$ cat config.mk
export PLATFORM = asap7
export DESIGN_NAME = seg7_capture_flat
export DESIGN_NICKNAME = d
export VERILOG_FILES = /design/src/rtl/seg7_pkg.sv /design/src/rtl/seg7_capture_if.sv /design/src/rtl/seg7_decode.sv /design/src/rtl/seg7_capture.sv /design/src/flat_wrapper.sv
export SDC_FILE = /design/constraint.sdc
export NUM_CORES = 1
export LEC_CHECK = 0
export BUFFER_PORTS_ARGS = -buffer_cell BUFx2_ASAP7_75t_R
export CAP_MARGIN = 20
export CORE_ASPECT_RATIO = 1.75
export CORE_MARGIN = 1
export CORE_UTILIZATION = 60
export CORNER = WC
export DETAILED_ROUTE_END_ITERATION = 6
export PLACE_DENSITY_LB_ADDON = 0.05
export SETUP_SLACK_MARGIN = 40.0
export SLEW_MARGIN = 10
export SYNTH_ARGS = -nofsm -noshare
export SYNTH_HDL_FRONTEND = slang
export SYNTH_SLANG_ARGS = --single-unit
$ cat constraint.sdc
# times in ps, capacitances in fF
create_clock -name clk -period 970 [get_ports clk]
set_input_delay 194 -clock clk [delete_from_list [all_inputs] [get_ports clk]]
set_output_delay 194 -clock clk [all_outputs]
set_load 0.5 [all_outputs]
$ cat src/rtl/seg7_pkg.sv
// seg7_pkg: shared definitions for the 7-segment capture block.
//   - segment bit positions within the 7-bit seg bus (bit6=a ... bit0=g)
//   - ASCII constants used by the reverse decoder and buffer reset
//   - settle FSM state encoding
package seg7_pkg;

    localparam int SEG_A = 6;
    localparam int SEG_B = 5;
    localparam int SEG_C = 4;
    localparam int SEG_D = 3;
    localparam int SEG_E = 2;
    localparam int SEG_F = 1;
    localparam int SEG_G = 0;

    localparam logic [7:0] CH_SPACE = 8'h20;
    localparam logic [7:0] CH_DASH  = 8'h2D;
    localparam logic [7:0] CH_QMARK = 8'h3F;

    typedef enum logic [1:0] {
        IDLE    = 2'd0,
        SETTLE  = 2'd1,
        LATCHED = 2'd2
    } state_t;

endpackage

$ cat src/rtl/seg7_capture_if.sv
// seg7_capture_if: frame output handshake.
//   frame_data  : captured ASCII, digit i in bits [8i+7:8i]
//   frame_valid : frame_data holds an unconsumed frame
//   frame_ready : consumer accepts when high together with frame_valid
// master = frame producer (seg7_capture), slave = consumer.
interface seg7_capture_if #(
    parameter int DIGITS = 4
);
    logic [8*DIGITS-1:0] frame_data;
    logic                frame_valid;
    logic                frame_ready;

    modport master (output frame_data, output frame_valid, input frame_ready);
    modport slave  (input frame_data, input frame_valid, output frame_ready);
endinterface

$ cat src/rtl/seg7_decode.sv
// seg7_decode: combinational reverse decode of a 7-segment pattern to ASCII.
//   seg  : pattern, bit6=a ... bit0=g, active-high
//   char : ASCII code; '?' for patterns with no mapping
//   err  : high when the pattern had no mapping
// Where a pattern is ambiguous the digit reading is chosen over a letter and
// uppercase over lowercase, so every pattern has exactly one answer.
module seg7_decode
    import seg7_pkg::*;
(
    input  logic [6:0] seg,
    output logic [7:0] char,
    output logic       err
);

    always_comb begin
        err  = 1'b0;
        char = CH_QMARK;
        case (seg)
            7'b0000000: char = CH_SPACE;
            7'b0000001: char = CH_DASH;
            // digits
            7'b1111110: char = 8'h30;
            7'b0110000: char = 8'h31;
            7'b1101101: char = 8'h32;
            7'b1111001: char = 8'h33;
            7'b0110011: char = 8'h34;
            7'b1011011: char = 8'h35;
            7'b1011111: char = 8'h36;
            7'b1110000: char = 8'h37;
            7'b1111111: char = 8'h38;
            7'b1111011: char = 8'h39;
            // uppercase letters
            7'b1110111: char = 8'h41; // A
            7'b1001110: char = 8'h43; // C
            7'b1001111: char = 8'h45; // E
            7'b1000111: char = 8'h46; // F
            7'b0110111: char = 8'h48; // H
            7'b0111000: char = 8'h4A; // J
            7'b0001110: char = 8'h4C; // L
            7'b1100111: char = 8'h50; // P
            7'b0111110: char = 8'h55; // U
            7'b0111011: char = 8'h59; // Y
            // lowercase letters with no uppercase/digit lookalike
            7'b0011111: char = 8'h62; // b
            7'b0001101: char = 8'h63; // c
            7'b0111101: char = 8'h64; // d
            7'b0010111: char = 8'h68; // h
            7'b0011101: char = 8'h6F; // o
            7'b0011100: char = 8'h75; // u
            default: begin
                char = CH_QMARK;
                err  = 1'b1;
            end
        endcase
    end

endmodule

$ cat src/rtl/seg7_capture.sv
// seg7_capture: reader side of a multiplexed 7-segment display.
// Watches seg/dig_sel, waits for each digit pattern to hold for STABLE_CYCLES
// consecutive samples, decodes it to ASCII into a per-digit buffer and, when
// every digit has been seen and something changed, offers the frame on frm.
//   clk        : system clock
//   reset_n    : synchronous active-low reset
//   seg        : segment lines, bit6=a ... bit0=g
//   dig_sel    : one-hot digit enable from the scanner
//   frm        : frame handshake (master side)
//   decode_err : sticky, an accepted pattern had no mapping
//   overrun    : sticky, a changed frame was dropped while one was pending
module seg7_capture
    import seg7_pkg::*;
#(
    parameter int DIGITS        = 4,
    parameter int STABLE_CYCLES = 16,
    parameter int CW            = 5
) (
    input  logic              clk,
    input  logic              reset_n,
    input  logic [6:0]        seg,
    input  logic [DIGITS-1:0] dig_sel,
    seg7_capture_if.master    frm,
    output logic              decode_err,
    output logic              overrun
);

    // Counter value on the edge just before acceptance; the accepting edge
    // takes it to STABLE_CYCLES.
    localparam logic [CW-1:0] ACC_AT = CW'(STABLE_CYCLES - 1);

    state_t              state;
    logic [CW-1:0]       cnt;
    logic [DIGITS-1:0]   lat_sel;
    logic [6:0]          lat_seg;
    logic [8*DIGITS-1:0] char_buf;
    logic [DIGITS-1:0]   seen;
    logic                changed;

    logic                onehot, sel_chg, seg_chg, accept;
    logic [7:0]          dec_char, old_char;
    logic                dec_err;
    logic [8*DIGITS-1:0] nxt_buf;
    logic [DIGITS-1:0]   nxt_seen;
    logic                nxt_chg, complete;

    seg7_decode u_dec (
        .seg  (lat_seg),
        .char (dec_char),
        .err  (dec_err)
    );

    assign onehot  = (dig_sel != '0) && ((dig_sel & (dig_sel - 1'b1)) == '0);
    assign sel_chg = (dig_sel != lat_sel);
    assign seg_chg = (seg != lat_seg);
    // Inputs still match the latched sample, so lat_seg is the current pattern.
    assign accept  = (state == SETTLE) && !sel_chg && !seg_chg && (cnt == ACC_AT);

    // Buffer as it will be after this accept; lat_sel is one-hot here.
    always_comb begin
        nxt_buf  = char_buf;
        old_char = CH_SPACE;
        for (int i = 0; i < DIGITS; i++) begin
            if (lat_sel[i]) begin
                old_char        = char_buf[8*i +: 8];
                nxt_buf[8*i +: 8] = dec_char;
            end
        end
    end

    assign nxt_seen = seen | lat_sel;
    assign nxt_chg  = changed | (dec_char != old_char);
    assign complete = &nxt_seen;

    always_ff @(posedge clk) begin
        if (!reset_n) begin
            state           <= IDLE;
            cnt             <= '0;
            lat_sel         <= '0;
            lat_seg         <= '0;
            char_buf        <= {DIGITS{CH_SPACE}};
            seen            <= '0;
            changed         <= 1'b0;
            frm.frame_data  <= {DIGITS{CH_SPACE}};
            frm.frame_valid <= 1'b0;
            decode_err      <= 1'b0;
            overrun         <= 1'b0;
        end else begin
            // Transfer; a frame loaded below in the same cycle overrides this.
            if (frm.frame_valid && frm.frame_ready)
                frm.frame_valid <= 1'b0;

            case (state)
                IDLE: begin
                    if (onehot) begin
                        state   <= SETTLE;
                        cnt     <= CW'(1);
                        lat_sel <= dig_sel;
                        lat_seg <= seg;
                    end
                end
                SETTLE: begin
                    if (sel_chg || seg_chg) begin
                        if (onehot) begin
                            cnt     <= CW'(1);
                            lat_sel <= dig_sel;
                            lat_seg <= seg;
                        end else begin
                            state <= IDLE;
                            cnt   <= '0;
                        end
                    end else begin
                        cnt <= cnt + 1'b1;
                        if (accept)
                            state <= LATCHED;
                    end
                end
                LATCHED: begin
                    // seg changes are ignored until the scanner moves on
                    if (sel_chg) begin
                        if (onehot) begin
                            state   <= SETTLE;
                            cnt     <= CW'(1);
                            lat_sel <= dig_sel;
                            lat_seg <= seg;
                        end else begin
                            state <= IDLE;
                            cnt   <= '0;
                        end
                    end
                end
                default: begin
                    state <= IDLE;
                    cnt   <= '0;
                end
            endcase

            if (accept) begin
                char_buf <= nxt_buf;
                if (dec_err)
                    decode_err <= 1'b1;
                if (complete) begin
                    seen    <= '0;
                    changed <= 1'b0;
                    if (nxt_chg) begin
                        if (!frm.frame_valid || frm.frame_ready) begin
                            frm.frame_data  <= nxt_buf;
                            frm.frame_valid <= 1'b1;
                        end else begin
                            // keep the pending frame intact; the new one is lost
                            overrun <= 1'b1;
                        end
                    end
                end else begin
                    seen    <= nxt_seen;
                    changed <= nxt_chg;
                end
            end
        end
    end

endmodule

$ cat src/flat_wrapper.sv
// flat-port wrapper written by rule: the top's interface ports become plain ports
module seg7_capture_flat import seg7_pkg::*;
#(
    parameter int DIGITS        = 4,
    parameter int STABLE_CYCLES = 16,
    parameter int CW            = 5
)
  (clk, reset_n, seg, dig_sel, decode_err, overrun, frm_frame_data, frm_frame_valid, frm_frame_ready);
  seg7_capture_if #(.DIGITS(DIGITS)) frm_i ();
  input  logic clk;
  input  logic reset_n;
  input  logic [6:0] seg;
  input  logic [DIGITS-1:0] dig_sel;
  output logic decode_err;
  output logic overrun;
  output wire logic [$bits(frm_i.frame_data)-1:0] frm_frame_data;
  output wire logic [$bits(frm_i.frame_valid)-1:0] frm_frame_valid;
  input wire logic [$bits(frm_i.frame_ready)-1:0] frm_frame_ready;
  assign frm_frame_data = frm_i.frame_data;
  assign frm_frame_valid = frm_i.frame_valid;
  assign frm_i.frame_ready = frm_frame_ready;
  seg7_capture #(.DIGITS(DIGITS), .STABLE_CYCLES(STABLE_CYCLES), .CW(CW)) u_core (.clk(clk), .reset_n(reset_n), .seg(seg), .dig_sel(dig_sel), .frm(frm_i), .decode_err(decode_err), .overrun(overrun));
endmodule
==> summary.md, run 1 <==
| Metric | Value |
|---|---|
| Post-synthesis cell type count | `42` |
| Crit-path leading delay family | `simple AND/OR/NAND/NOR gates` |
| Largest family of logic cells by synthesized area | `compound AO/OA/AOI/OAI gates` |
| Worst min path class | `register to register` |
| Yosys top cell area share | `0.323` |
| 1st-iter DRT viols | `231` |
| Routability cong. | `0.545` |
| Hold Path End | `u_core.seen[1]` |
| PwrDens | `2260 nW/um2` |
| CTS tree | `built` |
| Max_slew headroom | `0.232` |
| Max-slew violations | `0` |
| Synth Cell Area | `81.3 um2` |
| Core Rows | `56` |
| Vias per cell | `7.45` |
| Tmin final | `895 ps` |
| Critical path arrival | `989 ps` |
| Wire length on M2 | `555 um` |
| Initial core utilization | `0.615` |
| WL/cell | `2.07 um` |
| Fin. Hold Viols | `0` |
| Layout area overhead | `3.73%` |
| Congestion Overflow GR | `0` |
| Num CTS Buffers | `9` |
| CP max-delay cell | `DFFHQNx1` |
| RSZ-0062 raised after global routing | `no` |
| Hold Path Cell Cnt | `1` |
| Crit Path Category | `register to register` |
| Setup Viol. Count Final | `0` |
| Placement Cell Area | `81.7 um2` |
| Cells on worst reg2reg path | `10` |
| Yosys top cell by area | `DFFHQNx1` |
| Cell Chain, Critical Path | `NOR2x2, AND5x1, OR3x1, OR5x2, OR2x2, XOR2x2, AND4x1, AND5x2, NOR2x2, AO21x2` |
| Reg2Reg Launch Point | `u_core.lat_seg[3]` |
| Vias in the first global route | `5,330` |
| Die area | `188 um2` |
| R2r setup slk | `75 ps` |
| Total Routed Length | `1590 um` |
| Post-route cell area | `84.3 um2` |
| Async SR Flop Fraction | `0` |
| CP Capture Type | `register` |
| Syn Inst Count | `674` |
| Max-cap viol count | `0` |
| Synth top cells by count | `OA211x2, DFFHQNx1, BUFx2, NAND2x1, INVx1` |
| Share of cells above drive strength 1 | `0.416` |
| Post-synthesis xor/xnor area fraction | `0.0377` |
| Filler instances | `714` |
| Via count | `5,742` |
| Most frequent CP cell | `NOR2x2` |
| Adder-Cell Fraction of Synth Area | `0` |
| Clk_skew | `7.87 ps` |
| Slew at the pin with the worst max-slew slack | `246 ps` |
| Seq/Total Area, Yosys | `0.323` |
| Worst flop-to-flop path endpoint | `u_core.frm.frame_data[28]` |
| Required time worst endpoint | `1064 ps` |
| Primary FF master, synth | `DFFHQNx1` |
| Final period util | `0.923` |
| Sum of negative setup slack | `0 ps` |
| Post-DP HPWL | `1150 um` |
| Ant. Diodes | `0` |
| Ys Warns | `1` |
| Synth area leaders | `DFFHQNx1, OA211x2, NAND2x1` |
| Max Root-Sink Buffers | `2` |
| Worst path bufs/invs | `0` |
| Core footprint | `132 um2` |
| Post-synthesis simple-gate area fraction | `0.223` |
| Clock transition at path regs | `43 ps` |
| Nets | `668` |
| Boundary pin count | `49` |
| Clock sink count | `90` |
| Worst-path fanout max | `31` |
| Clock root buffer | `BUFx4` |
| First-pass iteration count of the detailed router | `4` |
| Post-synthesis compound-gate area fraction | `0.291` |
| Seq cells post-synth | `90` |
| CTS Hold Bufs | `0` |
| Detailed-route DRC error count | `0` |
| Pin count of the biggest net entering global routing | `78` |
| Number of port buffers | `48` |
| Avg Inst Size Synth | `0.121 um2` |
| Leak pwr | `1140 nW` |
| Status | `finished, final reports clean` |
| Hold_sp | `u_core.seen[1]` |
| M3 WL | `887 um` |
| DR WL M4 | `105 um` |
| Routed Antenna Nets | `0` |
| CP startpoint kind | `register` |
| Maximum clock rate | `1.12 GHz` |
| H-tree Lvls | `3` |
| GR Util All Layers | `0.105` |
| Count leader, synth | `OA211x2` |
| Clock latency at the later pin of the worst-skew pair | `96 ps` |
| Syn Nets | `688` |
| Crit-path max cell delay | `148 ps` |
| Die width | `10.8 um` |
| Die H | `17.4 um` |
| Peak supply drop | `0.883 mV` |
| First-pass GRT wire length | `2560 um` |
## cell type report
| type | instances | area [um2] | share of cell area |
|---|---|---|---|
| multi-input combinational | 426 | 45.0 | 0.534 |
| sequential | 90 | 26.2 | 0.311 |
| timing repair buffer | 59 | 4.34 | 0.0515 |
| tap | 112 | 3.27 | 0.0387 |
| inverter | 68 | 2.99 | 0.0354 |
| clock buffer | 13 | 1.98 | 0.0235 |
| clock inverter | 3 | 0.496 | 0.00588 |
## stage by stage
stage | power [mW] | instances | util | hold slack [ps] | setup slack (ps)
global placement | 0.130 | 754 | 0.618 | 75.4 | 64.8
floorplan | 0.128 | 674 | - | 73.7 | 237
CTS | 0.191 | 770 | 0.637 | 77.2 | 53.3
global route | 0.195 | 771 | 0.638 | 80.1 | 49.2
detailed placement | 0.130 | 754 | 0.618 | 77.3 | 60.0
finish | 0.191 | 771 | 0.638 | 77.1 | 74.8
## registers in the layout, summed over array words and instances (netlist names)
| name | count |
|---|---|
| u_core.changed | 1 |
| u_core.char_buf | 32 |
| u_core.cnt | 5 |
| u_core.decode_err | 1 |
| u_core.frm.frame_data | 32 |
| u_core.frm.frame_valid | 1 |
| u_core.lat_seg | 7 |
| u_core.lat_sel | 4 |
| u_core.overrun | 1 |
| u_core.seen | 4 |
| u_core.state | 2 |
## how the worst max path moves through the flow
stage | to | depth (start not counted) | slack [ps] | startpoint
final | u_core.frm.frame_data[28] | 10 | 75 | u_core.lat_seg[3]
after global routing | u_core.frm.frame_data[28] | 10 | 49 | u_core.lat_seg[3]
after CTS | u_core.frm.frame_data[23] | 10 | 53 | u_core.lat_seg[3]
after detailed placement | u_core.frm.frame_data[9] | 10 | 60 | u_core.lat_seg[3]
after global placement | u_core.frm.frame_data[9] | 10 | 65 | u_core.lat_seg[3]
after floorplan | u_core.char_buf[0] | 12 | 237 | dig_sel[2]
## logic make-up (layout without fill, tap and decap cells)
family	count (synthesis)	count (layout)
AO/OA/AOI/OAI	215	215
flip-flops	90	90
buffers and inverters	159	143
XOR/XNOR	19	19
AND/OR/NAND/NOR	191	192
## power breakdown
part           internal (mW)  switching [mW]  total, mW
clock network         0.0330          0.0307     0.0638
registers             0.0874         0.00260     0.0902
logic                 0.0165          0.0192     0.0366
## per-layer routing
metal  track usage  share of wire  up-vias
M1               -              -     2273
M2           0.218           0.35     3131
M3           0.236           0.56      298
M4          0.0221          0.066       40
M5          0.0263          0.028        0
M6               0              0        0
M7               0              0        -
## cells in the final DEF (no fill, tap or decap), types with 15 or more instances in the layout
cell	count
AND3x1	19
INVx1	67
DFFHQNx1	90
BUFx2	57
NOR2x1	19
NAND2x1	73
AO21x2	23
OA211x2	100
OR2x2	17
OA21x2	15
AO21x1	43
## timing repair
action / CTS / global route
setup endpoints to repair: 0 / 32
gates resized for setup: 0 / 1
setup buffers: 0 / 0
## worst reg2reg max path, stage delays in order (launching register included)
cell and delay [ps]:
DFFHQNx1 148, NOR2x2 70, AND5x1 68, OR3x1 50, OR5x2 99, OR2x2 63
XOR2x2 58, AND4x1 52, AND5x2 123, NOR2x2 100, AO21x2 63
(Power assumes the default switching activity.)
==> run 2, diff against run 1 <==
--- a/config.mk
+++ b/config.mk
@@ -9,7 +9,7 @@
 export CAP_MARGIN = 20
 export CORE_ASPECT_RATIO = 1.75
 export CORE_MARGIN = 1
-export CORE_UTILIZATION = 60
+export CORE_UTILIZATION = 55
 export CORNER = WC
 export DETAILED_ROUTE_END_ITERATION = 6
 export PLACE_DENSITY_LB_ADDON = 0.05
==> constraint.sdc (replaced) <==
# times in ps, capacitances in fF
create_clock -name clk -period 745 [get_ports clk]
set_input_delay 149 -clock clk [delete_from_list [all_inputs] [get_ports clk]]
set_output_delay 149 -clock clk [all_outputs]
set_load 0.5 [all_outputs]
==> run 2 against run 1 <==
Utilization decreased by 1.6 points. Sequential power grew 29%. Cell area up 7.2%. Worst setup slack got worse by 60 ps. Final cell count grew 7.3%. Clock power up 45%. Sequential share of layout area decreased by 2.0 points. Critical path depth up 2. Routed wire length is 7.0% higher. Combinational power is 56% higher. Largest power group unchanged.
==> summary.md, run 2 (synthesis results as in run 1) <==
| Metric | Value |
|---|---|
| Max-cap viol count | `0 (unchanged)` |
| Critical path arrival | `807 ps (was 989 ps)` |
| Slew at the pin with the worst max-slew slack | `196 ps (was 246 ps)` |
| Congestion Overflow GR | `0 (unchanged)` |
| Number of port buffers | `48 (unchanged)` |
| Fin. Hold Viols | `0 (unchanged)` |
| Detailed-route DRC error count | `0 (unchanged)` |
| Total Routed Length | `1710 um (was 1590 um)` |
| Leak pwr | `1300 nW (was 1140 nW)` |
| GR Util All Layers | `0.101 (was 0.105)` |
| Commonest non-fill, non-tap cell in the layout | `OA211x2 (unchanged)` |
| Max-slew violations | `0 (unchanged)` |
| Clock root buffer | `BUFx4 (unchanged)` |
| CTS Hold Bufs | `0 (unchanged)` |
| Post-route cell area | `90.4 um2 (was 84.3 um2)` |
| First-pass GRT wire length | `2630 um (was 2560 um)` |
| Num CTS Buffers | `9 (unchanged)` |
| CTS tree | `built (unchanged)` |
| Boundary pin count | `49 (unchanged)` |
| Worst min path class | `register to register (unchanged)` |
| Filler instances | `846 (was 714)` |
| Uppermost layer routed | `M5 (unchanged)` |
| Core footprint | `145 um2 (was 132 um2)` |
| Largest regs | `u_core.char_buf (32), u_core.frm.frame_data (32), u_core.lat_seg (7) (unchanged)` |
| Routed Antenna Nets | `0 (unchanged)` |
| DP Worst Slack | `7.17 ps (was 60.0 ps)` |
| R2r setup slk | `15 ps (was 75 ps)` |
| CP startpoint kind | `register (unchanged)` |
| First-pass iteration count of the detailed router | `4 (unchanged)` |
| Initial core utilization | `0.559 (was 0.615)` |
| Most frequent cells in the layout | `OA211x2, BUFx2, DFFHQNx1 (was OA211x2, DFFHQNx1, NAND2x1)` |
| Layout area overhead | `11.2% (was 3.73%)` |
| Max Root-Sink Buffers | `2 (unchanged)` |
| Footprint of the multi-input gates | `45.6 um2 (was 45.0 um2)` |
| CP Capture Type | `register (unchanged)` |
| Required time worst endpoint | `822 ps (was 1064 ps)` |
| PwrDens | `2940 nW/um2 (was 2260 nW/um2)` |
| Routability cong. | `0.579 (was 0.545)` |
| Vias per cell | `7.22 (was 7.45)` |
| Setup crit start | `u_core.lat_seg[0] (was u_core.lat_seg[3])` |
| Pin count of the biggest net entering global routing | `89 (was 78)` |
| DR WL M4 | `99 um (was 105 um)` |
| Cells on worst reg2reg path | `12 (was 10)` |
| Ant. Diodes | `0 (unchanged)` |
| Crit Path Category | `register to register (unchanged)` |
| Tmin final | `730 ps (was 895 ps)` |
| Clock latency at the later pin of the worst-skew pair | `97 ps (was 96 ps)` |
| Placement Cell Area | `83.9 um2 (was 81.7 um2)` |
| Core Rows | `59 (was 56)` |
| Die H | `18.1 um (was 17.4 um)` |
| H-tree Lvls | `3 (unchanged)` |
| Final period util | `0.980 (was 0.923)` |
| Max_slew headroom | `0.389 (was 0.232)` |
| Vias in the first global route | `5,518 (was 5,330)` |
| Reg2Reg Launch Point | `u_core.lat_seg[0] (was u_core.lat_seg[3])` |
| RSZ-0062 raised after global routing | `yes (was no)` |
| Worst flop-to-flop path endpoint | `u_core.frm.frame_data[2] (was u_core.frm.frame_data[28])` |
| Clock transition at path regs | `44 ps (was 43 ps)` |
| Status | `finished, final reports clean (unchanged)` |
| CP endpoint | `u_core.frm.frame_data[2] (was u_core.frm.frame_data[28])` |
| Maximum clock rate | `1.37 GHz (was 1.12 GHz)` |
| Worst-path fanout max | `7 (was 31)` |
| Hold_sp | `u_core.seen[2] (was u_core.seen[1])` |
| Clk_skew | `7.42 ps (was 7.87 ps)` |
| 1st-iter DRT viols | `132 (was 231)` |
| Share of cells above drive strength 1 | `0.477 (was 0.416)` |
| Peak supply drop | `1.08 mV (was 0.883 mV)` |
| Die width | `11.2 um (was 10.8 um)` |
| Clock sink count | `90 (unchanged)` |
| Worst setup margin | `14.6 ps (was 74.8 ps)` |
| Setup Viol. Count Final | `0 (unchanged)` |
| Via count | `5,972 (was 5,742)` |
| Register area | `26.3 um2 (was 26.2 um2)` |
| WL/cell | `2.06 um (was 2.07 um)` |
| M3 WL | `965 um (was 887 um)` |
| Nets | `718 (was 668)` |
| Post-DP HPWL | `1210 um (was 1150 um)` |
| Wire length on M2 | `578 um (was 555 um)` |
| Die area | `202 um2 (was 188 um2)` |
-- run 2: critical path, stage by stage, from the launching register on --
cell	delay (ps)
DFFHQNx1	97
BUFx6f	40
XOR2x1	40
AND5x2	42
OR3x1	43
OR5x2	100
OR2x2	47
XOR2x2	49
AND4x1	47
AND5x2	93
BUFx6f	45
OA211x2	39
AO21x1	25
-- run 2: area by class of cell --
cell class	instances	area share
inverter	68	0.0339
sequential	90	0.291
timing repair buffer	109	0.104
multi-input combinational	426	0.505
tap	118	0.0381
clock inverter	2	0.00242
clock buffer	14	0.0263
-- run 2: power breakdown --
part	total, mW	internal [mW]	switching (mW)
sequential	0.116	0.114	0.00219
clock	0.0925	0.0521	0.0403
combinational	0.0572	0.0272	0.0290
total	0.266	0.193	0.0715
-- run 2: what timing repair did --
| item | CTS | global route |
|---|---|---|
| resized for setup | 11 | 23 |
| setup buffers | 15 | 10 |
| setup endpoints to repair | 33 | 35 |
| pin swaps | 2 | 17 |
| cloned | 2 | 4 |
-- run 2: through the flow --
stage / power [mW] / TNS, ps / std cells / hold WS (ps) / util
floorplan: 0.166 / 0 / 674 / 73.7 / -
global placement: 0.172 / 0 / 780 / 76.1 / 0.577
detailed placement: 0.173 / 0 / 780 / 77.3 / 0.577
CTS: 0.264 / 0 / 813 / 77.2 / 0.608
global route: 0.272 / -26.0 / 827 / 81.3 / 0.622
finish: 0.266 / 0 / 827 / 76.9 / 0.622
-- run 2: worst min-delay path by stage --
stage	endpoint	slack (ps)	depth (start not counted)
finish	u_core.seen[2]	77	1
global route	u_core.seen[3]	81	1
CTS	u_core.seen[2]	77	1
detailed placement	u_core.seen[2]	77	1
global placement	u_core.seen[3]	76	1
floorplan	u_core.seen[3]	74	1
-- run 2: metal layers --
metal | vias to the layer above | global-route usage
M1 | 2371 | -
M2 | 3264 | 0.193
M3 | 290 | 0.235
M4 | 47 | 0.0219
M5 | 0 | 0.0363
M6 | 0 | 0
M7 | - | 0
==> run 3, diff against run 2 <==
--- a/config.mk
+++ b/config.mk
@@ -5,6 +5,7 @@
 export SDC_FILE = /design/constraint.sdc
 export NUM_CORES = 1
 export LEC_CHECK = 0
+export ABC_AREA = 1
 export BUFFER_PORTS_ARGS = -buffer_cell BUFx2_ASAP7_75t_R
 export CAP_MARGIN = 20
 export CORE_ASPECT_RATIO = 1.75
@@ -14,7 +15,7 @@
 export DETAILED_ROUTE_END_ITERATION = 6
 export PLACE_DENSITY_LB_ADDON = 0.05
 export SETUP_SLACK_MARGIN = 40.0
-export SLEW_MARGIN = 10
+export SLEW_MARGIN = 20
 export SYNTH_ARGS = -nofsm -noshare
 export SYNTH_HDL_FRONTEND = slang
 export SYNTH_SLANG_ARGS = --single-unit
==> run 3 against run 2 <==
Routed wire length increased by 7.9%. Worst hold slack improved by 1.3 ps. Die area up 9.0%. Global-route usage shrank 0.070 points. Non-clock buffer count shrank 2. Register-to-register slack better by 35 ps. Worst setup slack improved by 35 ps. Critical path depth grew 4. Final cell count is 16% higher. First-iteration DRC count is 24% lower. Total power rose by 0.27%. Sequential power about the same. Critical path type unchanged. Largest cell class unchanged.
==> summary.md, run 3 <==
| Metric | Value |
|---|---|
| Clock share of power | `0.299 (was 0.348)` |
| Tmin final | `695 ps (was 730 ps)` |
| CTS Hold Bufs | `0 (unchanged)` |
| Avg Inst Size Synth | `0.118 um2 (was 0.121 um2)` |
| Post-synthesis xor/xnor area fraction | `0.0303 (was 0.0377)` |
| Seq cells post-synth | `90 (unchanged)` |
| Adder-Cell Fraction of Synth Area | `0 (unchanged)` |
| Die area | `221 um2 (was 202 um2)` |
| Boundary pin count | `49 (unchanged)` |
| Fin. Hold Viols | `0 (unchanged)` |
| Max-cap viol count | `0 (unchanged)` |
| Worst flop-to-flop path endpoint | `u_core.frm.frame_data[24] (was u_core.frm.frame_data[2])` |
| Async SR Flop Fraction | `0 (unchanged)` |
| Max Root-Sink Buffers | `2 (unchanged)` |
| Final core utilization | `0.627 (was 0.622)` |
| Num CTS Buffers | `9 (unchanged)` |
| CP Capture Type | `register (unchanged)` |
| Core Rows | `62 (was 59)` |
| Cell-internal power | `178 uW (was 193 uW)` |
| Syn Nets | `776 (was 688)` |
| Maximum clock rate | `1.44 GHz (was 1.37 GHz)` |
| Post-synthesis simple-gate area fraction | `0.278 (was 0.223)` |
| Clk_skew | `8.90 ps (was 7.42 ps)` |
| Cell Chain, Critical Path | `BUFx2, NOR2x1, NAND2x1, AOI21x1, INVx1, NAND2x1, NOR2x1, NAND2x2, OAI21x1, XOR2x2, NAND3x1, OAI21x1, BUFx6f, BUFx12f, OAI21x1, AOI21x1 (was BUFx6f, XOR2x1, AND5x2, OR3x1, OR5x2, OR2x2, XOR2x2, AND4x1, AND5x2, BUFx6f, OA211x2, AO21x1)` |
| Number of port buffers | `48 (unchanged)` |
| Worst-path fanout max | `17 (was 7)` |
| Yosys top cell area share | `0.292 (was 0.323)` |
| Detailed-route DRC error count | `0 (unchanged)` |
| Routed Antenna Nets | `0 (unchanged)` |
| H-tree Lvls | `3 (unchanged)` |
| Largest family of logic cells by synthesized area | `compound AO/OA/AOI/OAI gates (unchanged)` |
| Max_slew headroom | `0.256 (was 0.389)` |
| Switching share of power | `0.327 (was 0.269)` |
| Post-synthesis cell type count | `32 (was 42)` |
| Max-slew violations | `0 (unchanged)` |
| Nets | `844 (was 718)` |
| Hold_sp | `u_core.seen[3] (was u_core.seen[2])` |
| Synth top cells by count | `INVx1, NAND2x1, DFFHQNx1, NOR2x1, AO21x1 (was OA211x2, DFFHQNx1, BUFx2, NAND2x1, INVx1)` |
| Worst hold slack | `78.2 ps (was 76.9 ps)` |
| Core footprint | `161 um2 (was 145 um2)` |
| Layout area overhead | `12.2% (was 11.2%)` |
| Clock sink count | `90 (unchanged)` |
| Primary FF master, synth | `DFFHQNx1 (unchanged)` |
| 1st-iter DRT viols | `100 (was 132)` |
| Total Routed Length | `1840 um (was 1710 um)` |
| Clock latency at the later pin of the worst-skew pair | `99 ps (was 97 ps)` |
| Most frequent cells in the layout | `INVx1, NAND2x1, BUFx2 (was OA211x2, BUFx2, DFFHQNx1)` |
| Net Sw Power | `87.1 uW (was 71.5 uW)` |
| DP Worst Slack | `10.7 ps (was 7.17 ps)` |
| Seq/Total Area, Yosys | `0.292 (was 0.323)` |
| CP max-delay cell | `DFFHQNx2 (was OR5x2)` |
| Hold Path Cell Cnt | `1 (unchanged)` |
| Required time worst endpoint | `816 ps (was 822 ps)` |
| Commonest non-fill, non-tap cell in the layout | `INVx1 (was OA211x2)` |
| Critical path arrival | `766 ps (was 807 ps)` |
| Flop pwr share | `0.440 (was 0.437)` |
| First-pass GRT wire length | `2850 um (was 2630 um)` |
| Via count | `6,290 (was 5,972)` |
| WL/cell | `1.92 um (was 2.06 um)` |
| Worst min path class | `register to register (unchanged)` |
| RSZ-0062 raised after global routing | `yes (unchanged)` |
| Worst setup margin | `49.8 ps (was 14.6 ps)` |
| First-pass iteration count of the detailed router | `3 (was 4)` |
| Share of cells above drive strength 1 | `0.310 (was 0.477)` |
| Syn Inst Count | `762 (was 674)` |
| Crit-path max cell delay | `132 ps (was 100 ps)` |
| Initial core utilization | `0.559 (about the same)` |
| Vias in the first global route | `5,867 (was 5,518)` |
| Peak supply drop | `1.55 mV (was 1.08 mV)` |
| Leak pwr | `1300 nW (about the same)` |
| PwrDens | `2640 nW/um2 (was 2940 nW/um2)` |
| Congestion Overflow GR | `0 (unchanged)` |
| Combinational power share | `0.262 (was 0.215)` |
| Post-DP HPWL | `1460 um (was 1210 um)` |
| Cells on worst reg2reg path | `16 (was 12)` |
| Sum of negative setup slack | `0 ps (unchanged)` |
| Clock root buffer | `BUFx4 (unchanged)` |
| Reg2Reg Launch Point | `u_core.lat_seg[1] (was u_core.lat_seg[0])` |
| Synth area leaders | `DFFHQNx1, NAND2x1, NOR2x1 (was DFFHQNx1, OA211x2, NAND2x1)` |
| Synth Cell Area | `89.9 um2 (was 81.3 um2)` |
| R2r setup slk | `50 ps (was 15 ps)` |
| GR Util All Layers | `0.100 (was 0.101)` |
| Largest regs | `u_core.char_buf (32), u_core.frm.frame_data (32), u_core.lat_seg (7) (unchanged)` |
| Die width | `11.7 um (was 11.2 um)` |
| CP startpoint kind | `register (unchanged)` |
| Post-layout power | `267 uW (was 266 uW)` |
| Most frequent CP cell | `OAI21x1` |
| Die H | `18.9 um (was 18.1 um)` |
| CTS tree | `built (unchanged)` |
| Ys Warns | `1 (unchanged)` |
| Yosys top cell by area | `DFFHQNx1 (unchanged)` |
| Slew at the pin with the worst max-slew slack | `238 ps (was 196 ps)` |
| Final period util | `0.933 (was 0.980)` |
| Status | `finished, final reports clean (unchanged)` |
| Vias per cell | `6.56 (was 7.22)` |
| Setup Viol. Count Final | `0 (unchanged)` |
| Routability cong. | `0.586 (was 0.579)` |
| Ant. Diodes | `0 (unchanged)` |
| Hold Path End | `u_core.seen[3] (was u_core.seen[2])` |
| Pin count of the biggest net entering global routing | `43 (was 89)` |
| Clock transition at path regs | `49 ps (was 44 ps)` |
| Post-synthesis compound-gate area fraction | `0.297 (was 0.291)` |
| Crit Path Category | `register to register (unchanged)` |
==> run 3: layer usage <==
| metal | global-route usage | vias up | wire (um) | share of wire |
|---|---|---|---|---|
| M7 | 0 | - | 0 | 0 |
| M6 | 0 | 0 | 0 | 0 |
| M5 | 0.0368 | 0 | 80 | 0.043 |
| M4 | 0.0189 | 56 | 69 | 0.038 |
| M3 | 0.243 | 227 | 1090 | 0.59 |
| M2 | 0.180 | 3412 | 595 | 0.32 |
| M1 | - | 2595 | - | - |
==> run 3: worst max-delay path by stage <==
stage / startpoint / endpoint / slack, ps / cells after the start
floorplan: u_core.lat_seg[3] / u_core.frm.frame_data[13] / 105 / 17
global placement: u_core.lat_seg[0] / u_core.frm.frame_data[15] / 15 / 16
detailed placement: u_core.lat_seg[0] / u_core.frm.frame_data[15] / 11 / 16
CTS: u_core.lat_seg[2] / u_core.frm.frame_data[11] / 40 / 17
global route: u_core.lat_seg[1] / u_core.frm.frame_data[18] / 24 / 16
finish: u_core.lat_seg[1] / u_core.frm.frame_data[24] / 50 / 16
==> run 3: cells by family after synthesis <==
kind of cell    count (synthesis)
flops                          90
simple gates                  256
xor+xnor                       17
compound gates                241
buf+inv                       158
==> run 3: what timing repair did <==
| item | 4_1_cts | 5_1_grt |
|---|---|---|
| setup buffers | 5 | 19 |
| endpoints found under the setup margin | 32 | 31 |
| cloned | 0 | 3 |
| pin swaps | 1 | 2 |
| gates resized for setup | 6 | 17 |
==> run 3: power groups by stage <==
stage	Clock (mW)	Sequential [mW]	Combinational [mW]
2_1_floorplan	0	0.120	0.0608
3_3_place_gp	0	0.123	0.0660
3_5_place_dp	0	0.123	0.0665
4_1_cts	0.0797	0.118	0.0679
5_1_grt	0.0829	0.117	0.0728
6_report	0.0797	0.117	0.0698
==> run 3: layout make-up <==
cell class | instances | area (um2)
Fill cell | 931 | 60.0
Timing Repair Buffer | 107 | 8.70
Clock buffer | 11 | 1.56
Clock inverter | 5 | 1.15
Sequential cell | 90 | 26.3
Multi-Input combinational cell | 514 | 54.6
Inverter | 108 | 4.91
Tap cell | 124 | 3.62
==> run 3: worst max-delay path: cells and delay by family, from the launching register on <==
family	cells	cell delay (ps)
xor gates and xnor gates	1	63
and+or+nand+nor	6	171
DFF	1	132
AOI/OAI and AO/OA	5	136
buffers and inverters	4	159
==> run 3: stage by stage <==
| stage | cell area, um2 | instances |
|---|---|---|
| 2_1_floorplan | 89.9 | 762 |
| 3_3_place_gp | 95.3 | 916 |
| 3_5_place_dp | 95.3 | 916 |
| 4_1_cts | 98.6 | 937 |
| 5_1_grt | 101 | 959 |
| 6_report | 101 | 959 |
